`config.mk`:
```
export PLATFORM = ihp-sg13g2
export DESIGN_NAME = axi4_lite_regfile
export DESIGN_NICKNAME = d
export VERILOG_FILES = /design/src/rtl/axi4_lite_pkg.sv /design/src/rtl/axi4_lite_read_pipe.sv /design/src/rtl/axi4_lite_regfile.sv
export SDC_FILE = /design/constraint.sdc
export NUM_CORES = 1
export LEC_CHECK = 0
export ABC_AREA = 1
export BUFFER_PORTS_ARGS = -buffer_cell sg13g2_buf_4
export CAP_MARGIN = 20
export CORE_MARGIN = 24
export CORE_UTILIZATION = 52
export DETAILED_ROUTE_END_ITERATION = 16
export GPL_ROUTABILITY_DRIVEN = 0
export HOLD_SLACK_MARGIN = 0.15
export PLACE_DENSITY = 0.73
export SLEW_MARGIN = 20
export SYNTH_ARGS = -nofsm -noshare
export SYNTH_HDL_FRONTEND = slang
export SYNTH_HIERARCHICAL = 1
export SYNTH_SLANG_ARGS = --single-unit
```
`constraint.sdc`:
```
create_clock -name ACLK -period 1.3 [get_ports ACLK]
set_input_delay 0.13 -clock ACLK [delete_from_list [all_inputs] [get_ports ACLK]]
set_output_delay 0.13 -clock ACLK [all_outputs]
set_load 0.02 [all_outputs]
```
`src/rtl/axi4_lite_pkg.sv`:
```
// Shared AXI4-Lite definitions: response codes and the byte-lane merge used by
// register-file style slaves.
package axi4_lite_pkg;

  localparam logic [1:0] RESP_OKAY   = 2'b00;
  localparam logic [1:0] RESP_SLVERR = 2'b10;
  localparam logic [1:0] RESP_DECERR = 2'b11;

  // Sized for the widest AXI data bus; callers zero-extend in and truncate out.
  localparam int MERGE_MAX_WIDTH = 1024;
  localparam int MERGE_MAX_STRB  = MERGE_MAX_WIDTH / 8;

  function automatic logic [MERGE_MAX_WIDTH-1:0] merge_bytes(
    input logic [MERGE_MAX_WIDTH-1:0] old_word,
    input logic [MERGE_MAX_WIDTH-1:0] new_word,
    input logic [MERGE_MAX_STRB-1:0]  strb
  );
    logic [MERGE_MAX_WIDTH-1:0] result;
    result = old_word;
    for (int i = 0; i < MERGE_MAX_STRB; i++) begin
      if (strb[i]) result[8*i +: 8] = new_word[8*i +: 8];
    end
    return result;
  endfunction

endpackage

```
`src/rtl/axi4_lite_read_pipe.sv`:
```
// Fixed-latency valid/data/resp shift pipeline for the read channel. The whole
// pipeline freezes while the last stage is valid and not accepted.
module axi4_lite_read_pipe #(
  parameter int DATA_WIDTH = 32,
  parameter int LATENCY    = 1
) (
  input  logic                  ACLK,
  input  logic                  ARESETn,
  input  logic                  in_valid,
  input  logic [DATA_WIDTH-1:0] in_data,
  input  logic [1:0]            in_resp,
  input  logic                  out_ready,
  output logic                  out_valid,
  output logic [DATA_WIDTH-1:0] out_data,
  output logic [1:0]            out_resp
);

  logic                  valid_q [LATENCY];
  logic [DATA_WIDTH-1:0] data_q  [LATENCY];
  logic [1:0]            resp_q  [LATENCY];
  logic                  stall;

  assign stall = valid_q[LATENCY-1] && !out_ready;

  always_ff @(posedge ACLK) begin
    if (!ARESETn) begin
      for (int k = 0; k < LATENCY; k++) begin
        valid_q[k] <= 1'b0;
        data_q[k]  <= '0;
        resp_q[k]  <= '0;
      end
    end else if (!stall) begin
      valid_q[0] <= in_valid;
      data_q[0]  <= in_data;
      resp_q[0]  <= in_resp;
      for (int k = 1; k < LATENCY; k++) begin
        valid_q[k] <= valid_q[k-1];
        data_q[k]  <= data_q[k-1];
        resp_q[k]  <= resp_q[k-1];
      end
    end
  end

  assign out_valid = valid_q[LATENCY-1];
  assign out_data  = data_q[LATENCY-1];
  assign out_resp  = resp_q[LATENCY-1];

endmodule

```
`src/rtl/axi4_lite_regfile.sv`:
```
// AXI4-Lite register-file slave: byte-strobed writes with independent AW/W
// capture, decode errors, and a configurable-latency single-outstanding read.
module axi4_lite_regfile
  import axi4_lite_pkg::*;
#(
  parameter int DATA_WIDTH   = 32,
  parameter int ADDR_WIDTH   = 8,
  parameter int DEPTH        = 16,
  parameter int READ_LATENCY = 1,
  parameter int STRB_WIDTH   = DATA_WIDTH / 8
) (
  input  logic                  ACLK,
  input  logic                  ARESETn,
  input  logic                  AWVALID,
  output logic                  AWREADY,
  input  logic [ADDR_WIDTH-1:0] AWADDR,
  input  logic [2:0]            AWPROT,
  input  logic                  WVALID,
  output logic                  WREADY,
  input  logic [DATA_WIDTH-1:0] WDATA,
  input  logic [STRB_WIDTH-1:0] WSTRB,
  output logic                  BVALID,
  input  logic                  BREADY,
  output logic [1:0]            BRESP,
  input  logic                  ARVALID,
  output logic                  ARREADY,
  input  logic [ADDR_WIDTH-1:0] ARADDR,
  input  logic [2:0]            ARPROT,
  output logic                  RVALID,
  input  logic                  RREADY,
  output logic [DATA_WIDTH-1:0] RDATA,
  output logic [1:0]            RRESP
);

  localparam int LANE_SHIFT = $clog2(STRB_WIDTH);
  localparam int IDX_W      = (DEPTH > 1) ? $clog2(DEPTH) : 1;

  logic [DATA_WIDTH-1:0] mem [DEPTH];

  logic                  aw_held, w_held;
  logic [ADDR_WIDTH-1:0] aw_addr;
  logic [DATA_WIDTH-1:0] w_data;
  logic [STRB_WIDTH-1:0] w_strb;
  logic                  b_valid;
  logic [1:0]            b_resp;
  logic                  aw_fire, w_fire, commit;
  logic [ADDR_WIDTH-1:0] wr_index;
  logic                  wr_ok;
  logic [DATA_WIDTH-1:0] wr_merged;

  logic                  ar_busy, ar_fire;
  logic [ADDR_WIDTH-1:0] rd_index;
  logic                  rd_ok;
  logic                  rd_sample_valid;
  logic [DATA_WIDTH-1:0] rd_sample_data;
  logic [1:0]            rd_sample_resp;

  logic unused_prot;
  assign unused_prot = ^{AWPROT, ARPROT};

  assign AWREADY = !aw_held && !b_valid;
  assign WREADY  = !w_held && !b_valid;
  assign BVALID  = b_valid;
  assign BRESP   = b_resp;

  assign aw_fire  = AWVALID && AWREADY;
  assign w_fire   = WVALID && WREADY;
  assign commit   = aw_held && w_held;
  assign wr_index = aw_addr >> LANE_SHIFT;
  assign wr_ok    = wr_index < ADDR_WIDTH'(DEPTH);
  assign wr_merged = DATA_WIDTH'(merge_bytes(MERGE_MAX_WIDTH'(mem[wr_index[IDX_W-1:0]]),
                                             MERGE_MAX_WIDTH'(w_data),
                                             MERGE_MAX_STRB'(w_strb)));

  // Write capture and response: the commit fires on the edge after both halves
  // are held, which also keeps the readys low until the B handshake.
  always_ff @(posedge ACLK) begin
    if (!ARESETn) begin
      aw_held <= 1'b0;
      w_held  <= 1'b0;
      aw_addr <= '0;
      w_data  <= '0;
      w_strb  <= '0;
      b_valid <= 1'b0;
      b_resp  <= RESP_OKAY;
    end else begin
      if (aw_fire) begin
        aw_held <= 1'b1;
        aw_addr <= AWADDR;
      end
      if (w_fire) begin
        w_held <= 1'b1;
        w_data <= WDATA;
        w_strb <= WSTRB;
      end
      if (commit) begin
        aw_held <= 1'b0;
        w_held  <= 1'b0;
        b_valid <= 1'b1;
        b_resp  <= wr_ok ? RESP_OKAY : RESP_DECERR;
      end else if (b_valid && BREADY) begin
        b_valid <= 1'b0;
      end
    end
  end

  always_ff @(posedge ACLK) begin
    if (!ARESETn) begin
      for (int i = 0; i < DEPTH; i++) mem[i] <= '0;
    end else if (commit && wr_ok) begin
      mem[wr_index[IDX_W-1:0]] <= wr_merged;
    end
  end

  assign ARREADY  = !ar_busy;
  assign ar_fire  = ARVALID && ARREADY;
  assign rd_index = ARADDR >> LANE_SHIFT;
  assign rd_ok    = rd_index < ADDR_WIDTH'(DEPTH);

  // The array is sampled at the AR edge so a same-edge commit is not seen.
  always_ff @(posedge ACLK) begin
    if (!ARESETn) begin
      ar_busy         <= 1'b0;
      rd_sample_valid <= 1'b0;
      rd_sample_data  <= '0;
      rd_sample_resp  <= RESP_OKAY;
    end else begin
      rd_sample_valid <= ar_fire;
      rd_sample_data  <= (ar_fire && rd_ok) ? mem[rd_index[IDX_W-1:0]] : '0;
      rd_sample_resp  <= (ar_fire && !rd_ok) ? RESP_DECERR : RESP_OKAY;
      if (ar_fire) begin
        ar_busy <= 1'b1;
      end else if (RVALID && RREADY) begin
        ar_busy <= 1'b0;
      end
    end
  end

  axi4_lite_read_pipe #(
    .DATA_WIDTH(DATA_WIDTH),
    .LATENCY   (READ_LATENCY)
  ) u_read_pipe (
    .ACLK     (ACLK),
    .ARESETn  (ARESETn),
    .in_valid (rd_sample_valid),
    .in_data  (rd_sample_data),
    .in_resp  (rd_sample_resp),
    .out_ready(RREADY),
    .out_valid(RVALID),
    .out_data (RDATA),
    .out_resp (RRESP)
  );

endmodule
```
[Word-level counts from Yosys, hierarchy flattened]
Memories as Yosys holds them, arrays and structs flattened. A register that Yosys moved wholly into a read port is not among the register bits.
Index checks and enable logic that the tools add are counted.
Word-level totals
  register bits after elaboration: 53
  bits in writable memories: 547
  input bits: 65
  output and inout bits: 41
  memories kept: 4
Operators by class
  $lt $le $gt $ge: 2
  equality and inequality tests: 4
  multiplexer cells: 26
  bitwise logic cells: 1
  reductions and logical operators: 31
Memory list
  mem: depth 16, width 32, read ports 1, clocked after memory_dff 1, wr ports 16, line axi4_lite_regfile.sv:38  | logic [DATA_WIDTH-1:0] mem [DEPTH];
  u_read_pipe.data_q: depth 1, width 32, read ports 1, clocked after memory_dff 0, wr ports 1, line axi4_lite_read_pipe.sv:19  | logic [DATA_WIDTH-1:0] data_q [LATENCY];
  u_read_pipe.resp_q: depth 1, width 2, read ports 1, clocked after memory_dff 0, wr ports 1, line axi4_lite_read_pipe.sv:20  | logic [1:0] resp_q [LATENCY];
  u_read_pipe.valid_q: depth 1, width 1, read ports 1, clocked after memory_dff 0, wr ports 1, line axi4_lite_read_pipe.sv:18  | logic valid_q [LATENCY];
Operators with widths (count)
  two-way mux 32 bit: 2
  OR reduction 32 bit: 2
  two-way mux 8 bit: 4
  two-way mux 1 bit: 15
  logical AND 1 bit: 12
  < comparator 6 x 5 -> 1 bit (second input constant): 2
  AND reduction 2 bit: 5
  two-way mux 4 bit: 2
  logical NOT 1 bit: 7
  two-way mux 2 bit: 3
  inequality test 1 bit (second input constant): 4
  nonzero test 2 bit: 2
  OR reduction 2 bit: 2
  inverter 1 bit: 1
  OR reduction 1 bit: 1

[Longest topological paths before layout]
Gate-level depths: netlist (run 1).
  depth after elaboration: 8
  depth in mapped cells: 12

[By module]
Netlist (run 1), hierarchy kept.
Modules (own cells, without submodules)
  axi4_lite_regfile: times used 1, cells each 3331, area each 55415.4 um^2, seq. area each 29050.4 um^2
  axi4_lite_read_pipe: times used 1, cells each 158, area each 2863.1 um^2, seq. area each 1714.6 um^2

[Least setup slack after synthesis (run 1)]
OpenSTA, ideal clock, no wires.
  path type: reg2reg
  start point: register aw_held
  end point: memory mem[4][29]
  data arrival time: 0.962 ns
  path slack: 0.211 ns
  stages on the path, launching flop included: 11
  buffers on the path: 4
  period minus slack after synthesis: 1.089 ns
  cell sequence: dfrbpq_1 > nand3_1 > nor2b_2 > and2_1 > buf_8 > buf_16 > nand2_2 > buf_8 > buf_16 > nand3_1 > o21ai_1
RTL lines
  start: declaration: line axi4_lite_regfile.sv:40  | logic aw_held, w_held;
  start signal: assignment: line axi4_lite_regfile.sv:79  | aw_held <= 1'b0;
  start signal: assignment: line axi4_lite_regfile.sv:88  | aw_held <= 1'b1;
  start signal: assignment: line axi4_lite_regfile.sv:97  | aw_held <= 1'b0;
  end: declaration: line axi4_lite_regfile.sv:38

==> flow_summary.json, run 1 <==
{
  "drtIter0Drc": 1372,
  "dp_worst_setup_slack_ps": -315.4,
  "vias": 26693,
  "grt_pass1_vias": 26839,
  "ys_warn_count": 4,
  "worstPathRequired_ps": 1510,
  "synth_comb_area_leader": "simple AND/OR/NAND/NOR gates",
  "arrival_ps": 1480,
  "portBuffers": 95,
  "min-delay-path-class": "input port to flip-flop",
  "die_w_um": 382.8,
  "ys_seq_area_share_pct": 52.79,
  "hold_end": "rd_sample_data[15]",
  "place_area_mm2": 0.06491,
  "route.metal3.wl_um": 54010,
  "fin_crit_sh_pct": 97.67,
  "wl_metal2_um": 60710,
  "cts_htree_levels": 4,
  "cts_tree": "done",
  "start_util_pct": 52.97,
  "globalRouteTotalUtil_pct": 10.39,
  "tapCellCount": 0,
  "num_rows": 87,
  "synthXorXnorAreaFrac_pct": 0,
  "area_delta_synth_final_pct": 20.93,
  "vdd_ir_drop_max_v": 0.02445,
  "nets": 4689,
  "cts_root_buf": "buf_16",
  "cts_made_buffers": 96,
  "diodes": 0,
  "ys_ff_latch": 628,
  "grt_max_degree": 17,
  "viasPerCell": 5.773,
  "syn_avg_cell_area_um2": 16.70,
  "drv_fanout": 1,
  "firstDrtPassIters": 5,
  "grt_overflow": 0,
  "violations": "max-fanout violations",
  "path_cells": "nand3_1 > buf_4 > nor2b_2 > buf_8 > buf_1 > and2_2 > buf_8 > nand2_2 > buf_8 > nand3_1 > o21ai_1",
  "worst-r2r-setup-slack_ps": 30,
  "final-setup-viol-count": 0,
  "crit_path_end_kind": "flip-flop",
  "synth-simple-area-share_pct": 22.92,
  "slew_headroom_pct": 88.74,
  "whs_ps": 244.1,
  "cpMostUsedCell": "buf_8",
  "die-area_mm2": 0.1465,
  "synthCells": 3489,
  "wirelength_um": 118700,
  "r2r-end": "mem[0][17]",
  "final_layout_size_suffix_gt1_share_pct": 12.26,
  "synth_area_mm2": 0.05828,
  "synth_top_area_share_pct": 52.79,
  "antenna_found_initial": 0,
  "cts.sinks": 628,
  "die_h_um": 382.8,
  "synth-compound-area-share_pct": 12.31,
  "wl_metal4_um": 3703,
  "wl_per_cell_um": 25.66,
  "fmax_mhz": 787.6,
  "rr_startpoint": "w_held",
  "grt_pass1_wl_um": 183700,
  "synth_top_cell_by_area": "dfrbpq_1",
  "slew_violations": 0,
  "hold_viol": 0,
  "final_util_pct": 64.06,
  "setup_ws_ps": 30.32,
  "fin_worst_skew_ps": 7.673,
  "io_pins": 106,
  "dp_hpwl_um": 89350,
  "worst-path-max-fanout": 8,
  "yosys-top-cells-area": "dfrbpq_1 53%, nand3_1 13%, o21ai_1 9.9%",
  "cpPeakStageDelay_ps": 180,
  "synth_mux_area_share_pct": 0,
  "slowest_stage": "dfrbpq_1",
  "worstHoldStart": "ARADDR[5]",
  "insertion_delay_ps": 340,
  "synthTopCellsByCount": "831 x nand3_1, 635 x o21ai_1, 628 x dfrbpq_1",
  "synth_cell_types": 25,
  "post-route-drc-count": 0,
  "ys.flop_type": "dfrbpq_1",
  "worstMarginPinSlew_ps": 282.4,
  "yosysMostFrequentCell": "nand3_1",
  "clk_pin_slew_ps": 20,
  "coreArea_mm2": 0.1100,
  "p_leak_nw": 2929,
  "rr_worst_depth": 11,
  "final_area_mm2": 0.07048,
  "cts_buffer_depth": 3,
  "pwr_density_cell_mw_per_mm2": 648.6,
  "antenna_left": 0,
  "finalCriticalPeriod_ps": 1270,
  "worstSetupPathType": "flip-flop to flip-flop",
  "hold_depth": 5,
  "max_cap_viol_count": 0,
  "critPathLaunchType": "flip-flop",
  "rsz0062_at_grt": "yes",
  "run_status": "finished with violations"
}
[metrics by stage]
step | total power [mW] | setup TNS (ps) | std cells
detailed placement | 29.14 | -63670 | 4465
global placement | 29.12 | -51010 | 4462
CTS | 45.72 | 0 | 4617
global route | 46.75 | -769.4 | 4624
finish | 45.71 | 0 | 4624
floorplan | 28.07 | 0 | 4115
[routing by layer]
metal / track usage, % / share of wire (%) / vias to the layer above
Metal1: - / - / 14010
Metal2: 24.74 / 51 / 12031
Metal3: 17.28 / 46 / 643
Metal4: 0.1649 / 3.1 / 9
Metal5: 0.07824 / 0.20 / -
[logic make-up (layout without fill, tap and decap cells)]
logic type	Yosys count	after routing
flops	628	628
buf+inv	544	1053
simple gates	1524	1524
other cells	2	628
compound gates	791	791
[state kept, by name (all words and copies together), names as in the netlist]
| signal | flops |
|---|---|
| BRESP | 1 |
| u_read_pipe/valid_q | 1 |
| aw_addr | 6 |
| ar_busy | 1 |
| u_read_pipe/data_q | 32 |
| w_strb | 4 |
| rd_sample_resp | 1 |
| mem | 512 |
| rd_sample_valid | 1 |
| BVALID | 1 |
| w_data | 32 |
| u_read_pipe/resp_q | 2 |
| w_held | 1 |
| aw_held | 1 |
| rd_sample_data | 32 |
[where the power goes]
group	internal, mW	total (mW)	switching (mW)
Clock	10.8	16.6	5.76
Combinational	0.914	2.66	1.75
Sequential	26.4	26.4	0.0532
[layout make-up]
cell class	instances	area, um2
Timing Repair Buffer	781	9201
Fill cell	5403	39540
Clock buffer	97	4400
Multi-Input combinational cell	2315	20590
Tie cell	628	4558
Sequential cell	628	30770
Inverter	174	958.0
Clock inverter	1	10.89
[placed cells by master (no fill, tap or decap), drive strengths merged]
master | synthesis | layout
dlygate4sd3 | 0 | 52
nand2 | 399 | 399
dfrbpq | 628 | 628
nand2b | 128 | 128
inv | 174 | 175
tiehi | 2 | 628
a21oi | 156 | 156
nor2 | 81 | 81
buf | 370 | 826
nand3 | 831 | 831
nor3 | 18 | 18
o21ai | 635 | 635
nor2b | 25 | 25
nor4 | 3 | 3
nand3b | 35 | 35
and2 | 4 | 4
[what timing repair did]
item	CTS	global route
hold buffers	52	0
pin swaps	0	1
setup endpoints to repair	453	255
gates cloned	0	0
hold endpoints to repair	62	0
setup buffers	3	7
gates resized for setup	11	31
[critical path, delay by kind of cell, from the launching register on]
kind,cells,cell delay (ps)
and+or+nand+nor,5,430
buffers and inverters,5,470
AOI/OAI and AO/OA,1,50
DFF,1,180
[how the worst max path moves through the flow]
stage / from / end / depth (start not counted)
final: w_held / mem[0][17] / 11
after detailed placement: ARADDR[2] / rd_sample_data[19] / 12
after global routing: w_held / mem[0][17] / 11
after floorplan: aw_held / mem[4][29] / 10
after CTS: aw_held / mem[0][23] / 11
after global placement: ARESETn / mem[0][28] / 8
(Power assumes the default switching activity.)
==> inputs of run 2 (changes only) <==
Settings changed: ABC_AREA 1 to default, CAP_MARGIN 20 to default.
==> flow_summary.json, run 2 <==
{
  "cts_htree_levels": 4,
  "finalCriticalPeriod_ps": 1255,
  "cts_made_buffers": 96,
  "firstDrtPassIters": 5,
  "ys.flop_type": "dfrbpq_1",
  "slew_violations": 0,
  "cts_buffer_depth": 3,
  "tapCellCount": 0,
  "yosysMostFrequentCell": "dfrbpq_1",
  "place_area_mm2": 0.06608,
  "whs_ps": 282.0,
  "drv_fanout": 1,
  "vias": 20468,
  "dp_worst_setup_slack_ps": -75.40,
  "antenna_found_initial": 0,
  "yosys-top-cells-area": "dfrbpq_1 53%, mux2_1 18%, and2_1 8.8%",
  "area_delta_synth_final_pct": 22.14,
  "dp_hpwl_um": 81340,
  "die_w_um": 383.6,
  "wl_per_cell_um": 29.75,
  "setup_ws_ps": 45.16,
  "ys_seq_area_share_pct": 52.53,
  "fmax_mhz": 796.9,
  "total_power_mw": 45.02,
  "final_area_mm2": 0.07153,
  "worst-r2r-setup-slack_ps": 90,
  "grt_max_degree": 17,
  "final-setup-viol-count": 0,
  "synth_cell_types": 33,
  "diodes": 0,
  "cts_root_buf": "buf_16",
  "stdcell_count": 3610,
  "ys_ff_latch": 628,
  "run_status": "finished with violations",
  "die_h_um": 383.6,
  "grt_pass1_wl_um": 164800,
  "cts_tree": "done",
  "dp_cells": 3449,
  "synthTopCellsByCount": "628 x dfrbpq_1, 590 x mux2_1, 565 x and2_1",
  "synth_top_area_share_pct": 52.53,
  "worstMarginPinSlew_ps": 258.1,
  "hold_depth": 5,
  "r2r-end": "mem[8][28]",
  "p_leak_nw": 3050,
  "vdd_ir_drop_max_v": 0.02495,
  "power_frac_comb_pct": 4.6,
  "coreArea_mm2": 0.1116,
  "p_int_mw": 38.19,
  "sequentialPowerShare_pct": 58.7,
  "min-delay-path-class": "input port to flip-flop",
  "num_rows": 88,
  "worstPathRequired_ps": 1520,
  "cpMostUsedCell": "dlygate4sd3_1",
  "nets": 3675,
  "worst-path-max-fanout": 2,
  "rsz0062_at_grt": "no",
  "globalRouteTotalUtil_pct": 9.476,
  "largest_reg_flops": 512,
  "slew_headroom_pct": 89.70,
  "worstHoldStart": "ARADDR[3]",
  "start_util_pct": 52.47,
  "synthCells": 2607,
  "netSwitchingFraction_pct": 15.16,
  "rr_startpoint": "aw_held",
  "grt_pass1_vias": 22373,
  "violations": "max-fanout violations",
  "die-area_mm2": 0.1471,
  "max_cap_viol_count": 0,
  "arrival_ps": 1470,
  "syn_avg_cell_area_um2": 22.46,
  "cts.sinks": 628,
  "path_buf_inv": 4,
  "post-route-drc-count": 0,
  "rr_worst_depth": 7,
  "fin_crit_sh_pct": 96.53,
  "layout_common_cells": "628 x tiehi, 623 x dfrbpq_1, 590 x mux2_1",
  "final_util_pct": 64.09,
  "clkPwrFrac_pct": 36.6,
  "fill_cells": 5109,
  "slowest_stage": "dlygate4sd3_1",
  "final_layout_size_suffix_gt1_share_pct": 12.13,
  "power_switching_mw": 6.827,
  "pwr_density_cell_mw_per_mm2": 629.4,
  "insertion_delay_ps": 340,
  "path_cells": "dlygate4sd3_1 > buf_4 > nor2_1 > dlygate4sd3_1 > nor2_1 > dlygate4sd3_1",
  "portBuffers": 95,
  "synth_top_cell_by_area": "dfrbpq_1",
  "antenna_left": 0,
  "hold_viol": 0,
  "wirelength_um": 107400,
  "cpPeakStageDelay_ps": 400,
  "fin_setup_tns_ps": 0,
  "worstSetupPathType": "input port to flip-flop",
  "io_pins": 106,
  "clk_pin_slew_ps": 20,
  "fin_worst_skew_ps": 6.452,
  "ys_warn_count": 4,
  "hold_end": "rd_sample_data[15]",
  "critPathTopFamily": "buffers and inverters",
  "critPathLaunchType": "input port",
  "viasPerCell": 5.670,
  "drtIter0Drc": 794,
  "synth_area_mm2": 0.05857,
  "layout_commonest_cell": "tiehi",
  "crit_path_end_kind": "flip-flop",
  "largest-register": "mem",
  "grt_overflow": 0
}
run 2: kinds of logic after synthesis:
kind of cell,Yosys count,share of synthesized area (%)
buffers and inverters,300,6.075
and+or+nand+nor,892,13.65
muxes,722,26.74
AOI/OAI and AO/OA,63,0.9759
DFF,628,52.53
other,2,0.02478
run 2: area by class of cell:
cell class | instances | area [um2] | share of cell area (%)
Multi-Input combinational cell | 1677 | 24250 | 33.90
Sequential cell | 628 | 30770 | 43.02
Clock buffer | 97 | 4400 | 6.151
Timing Repair Buffer | 573 | 7510 | 10.50
Clock inverter | 1 | 10.89 | 0.01522
Inverter | 6 | 32.66 | 0.04566
Tie cell | 628 | 4558 | 6.372
run 2: worst max path at each step:
stage | cells after the start | slack, ps | to | start
final | 6 | 50 | rd_sample_resp[0] | ARADDR[6]
after global routing | 7 | 3 | mem[4][20] | aw_addr[6]
after CTS | 5 | 8 | WREADY | w_held
after detailed placement | 9 | -80 | mem[9][22] | ARESETn
after global placement | 8 | -20 | mem[8][1] | ARESETn
after floorplan | 8 | 170 | mem[1][10] | aw_held
run 2: metal layers:
metal | global-route usage (%) | wire (um)
Metal2 | 22.29 | 55750
Metal3 | 16.11 | 50080
Metal5 | 0 | 23
Metal4 | 0.06254 | 1537
run 2: power groups by stage:
| stage | Sequential [mW] | Combinational [mW] | Clock [mW] |
|---|---|---|---|
| floorplan | 26.6 | 1.43 | 0 |
| global placement | 26.7 | 1.90 | 0 |
| detailed placement | 26.7 | 1.93 | 0 |
| CTS | 26.4 | 2.04 | 16.7 |
| global route | 26.5 | 2.25 | 17.3 |
| finish | 26.4 | 2.08 | 16.5 |
run 2: what timing repair did:
action,CTS,global route
setup buffers,3,4
endpoints found under the setup margin,25,249
hold buffers,56,0
hold endpoints to repair,53,0
pin swaps,1,5
cloned,0,0
gates resized for setup,1,14
run 2: tightest hold or removal path, stage by stage:
cell    delay, ps
buf_4         110
buf_8         110
buf_1         110
nor2_1         70
nor3_1         40
==> inputs of run 3 (changes only) <==
Settings changed: PLACE_DENSITY 0.73 to 0.76.
Clock period 1.3 ns to 1.1 ns, I/O delays scaled along.
==> flow_summary.json, run 3 (synthesis results as in run 2) <==
{
  "wl_per_cell_um": 30.42,
  "insertion_delay_ps": 350,
  "cts_buffer_depth": 3,
  "io_pins": 106,
  "place_area_mm2": 0.06651,
  "fin_crit_sh_pct": 110.6,
  "dp_hpwl_um": 82350,
  "fin_worst_skew_ps": 13.18,
  "cpMostUsedCell": "buf_8",
  "diodes": 0,
  "slew_headroom_pct": 89.85,
  "final-setup-viol-count": 509,
  "rsz0062_at_grt": "yes",
  "final_layout_size_suffix_gt1_share_pct": 14.98,
  "min-delay-path-class": "input port to flip-flop",
  "stdcell_count": 3679,
  "coreArea_mm2": 0.1116,
  "vias": 21013,
  "path_cells": "nand2b_1 > buf_2 > buf_8 > nor2_2 > buf_8 > buf_8 > nand2_2 > buf_8 > mux2_1",
  "cpPeakStageDelay_ps": 210,
  "die_h_um": 383.6,
  "violations": "max-fanout violations, negative setup slack",
  "hold_depth": 5,
  "post-route-drc-count": 0,
  "largest-register": "mem",
  "critPathLaunchType": "flip-flop",
  "tapCellCount": 0,
  "p_leak_nw": 3017,
  "layout_common_cells": "628 x tiehi, 620 x dfrbpq_1, 590 x mux2_1",
  "pwr_density_cell_mw_per_mm2": 732.1,
  "multiInputGateArea_mm2": 0.02450,
  "die_w_um": 383.6,
  "num_rows": 88,
  "final-seq-area_mm2": 0.03078,
  "vdd_ir_drop_max_v": 0.009384,
  "cts.sinks": 628,
  "setup_ws_ps": -116.4,
  "clk_pin_slew_ps": 20,
  "finalCriticalPeriod_ps": 1216,
  "final_area_mm2": 0.07298,
  "crit_path_end_kind": "flip-flop",
  "start_util_pct": 52.47,
  "worstSetupPathType": "flip-flop to flip-flop",
  "cts_root_buf": "buf_16",
  "drv_fanout": 1,
  "slew_violations": 0,
  "area_delta_synth_final_pct": 24.62,
  "drtIter0Drc": 904,
  "wirelength_um": 111900,
  "antenna_left": 0,
  "hold_viol": 0,
  "arrival_ps": 1440,
  "slowest_stage": "dfrbpq_2",
  "worstPathRequired_ps": 1320,
  "cts_tree": "done",
  "worst-path-max-fanout": 8,
  "grt_pass1_wl_um": 170900,
  "grt_pass1_vias": 22890,
  "firstDrtPassIters": 5,
  "largest_reg_flops": 512,
  "viasPerCell": 5.712,
  "die-area_mm2": 0.1471,
  "grt_max_degree": 17,
  "dp_cells": 3474,
  "antenna_found_initial": 0,
  "layout_commonest_cell": "tiehi",
  "fill_cells": 4906,
  "grt_overflow": 0,
  "cts_made_buffers": 96,
  "fmax_mhz": 822.1,
  "max_cap_viol_count": 0,
  "run_status": "finished with violations",
  "globalRouteTotalUtil_pct": 9.878,
  "portBuffers": 95,
  "worstMarginPinSlew_ps": 254.4,
  "cts_htree_levels": 4,
  "rr_worst_depth": 9,
  "nets": 3744
}
[run 3: changes by cell type in the layout (fill, tap and decap cells not counted), sizes merged]
cell	delta
dlygate4sd3	-3
buf	+72
[run 3: critical path: cells and delay by family, from the launching register on]
kind                   cells  cell delay, ps
flip-flops                 1             210
buffers and inverters      5             480
AND/OR/NAND/NOR            3             260
multiplexers               1             130
[run 3: what timing repair did]
action	4_1_cts	5_1_grt
hold buffers	53	0
pin swaps	44	36
resized for setup	94	40
hold endpoints to repair	53	0
endpoints found under the setup margin	516	529
setup buffers	46	10
[run 3: worst paths after layout]
kind / from / end / slack [ps]
worst max-delay path: aw_addr[5] / mem[7][26] / -120
worst min register to register: mem[0][27] / mem[0][27] / 290
worst max register to register: aw_addr[5] / mem[7][26] / -120
worst min-delay path: ARESETn / rd_sample_valid / 260
[run 3: layout make-up]
| class | count | share of cell area [%] |
|---|---|---|
| Multi-Input combinational cell | 1677 | 33.57 |
| Sequential cell | 628 | 42.17 |
| Timing Repair Buffer | 642 | 11.92 |
| Inverter | 6 | 0.05221 |
| Clock inverter | 1 | 0.01492 |
| Tie cell | 628 | 6.245 |
| Clock buffer | 97 | 6.029 |
[run 3: layer usage]
metal	vias up	GRT usage (%)	share of wire, %	routed length, um
Metal4	7	0.06538	1.4	1579
Metal3	268	16.62	46	51970
Metal5	-	0	0.020	22
Metal2	9683	23.45	52	58340
Metal1	11055	-	-	-
[run 3: report_power, final]
group / switching (mW) / internal (mW) / total, mW
logic: 1.32 / 1.31 / 2.64
registers: 0.147 / 31.1 / 31.3
clock network: 6.72 / 12.8 / 19.5
total: 8.19 / 45.2 / 53.4
[run 3: through the flow]
| step | setup slack [ps] | total power [mW] | TNS (ps) | utilization [%] | hold WS, ps |
|---|---|---|---|---|---|
| after global placement | -222.9 | 33.80 | -71270 | 59.58 | 265.3 |
| after detailed placement | -252.6 | 33.85 | -79130 | 59.59 | 283.1 |
| final | -116.4 | 53.43 | -31090 | 65.39 | 264.8 |
| after global routing | -160.4 | 54.61 | -50710 | 65.39 | 247.3 |
| after floorplan | 11.38 | 33.08 | 0 | - | 216.7 |
| after CTS | -97.50 | 53.49 | -18760 | 65.09 | 221.6 |
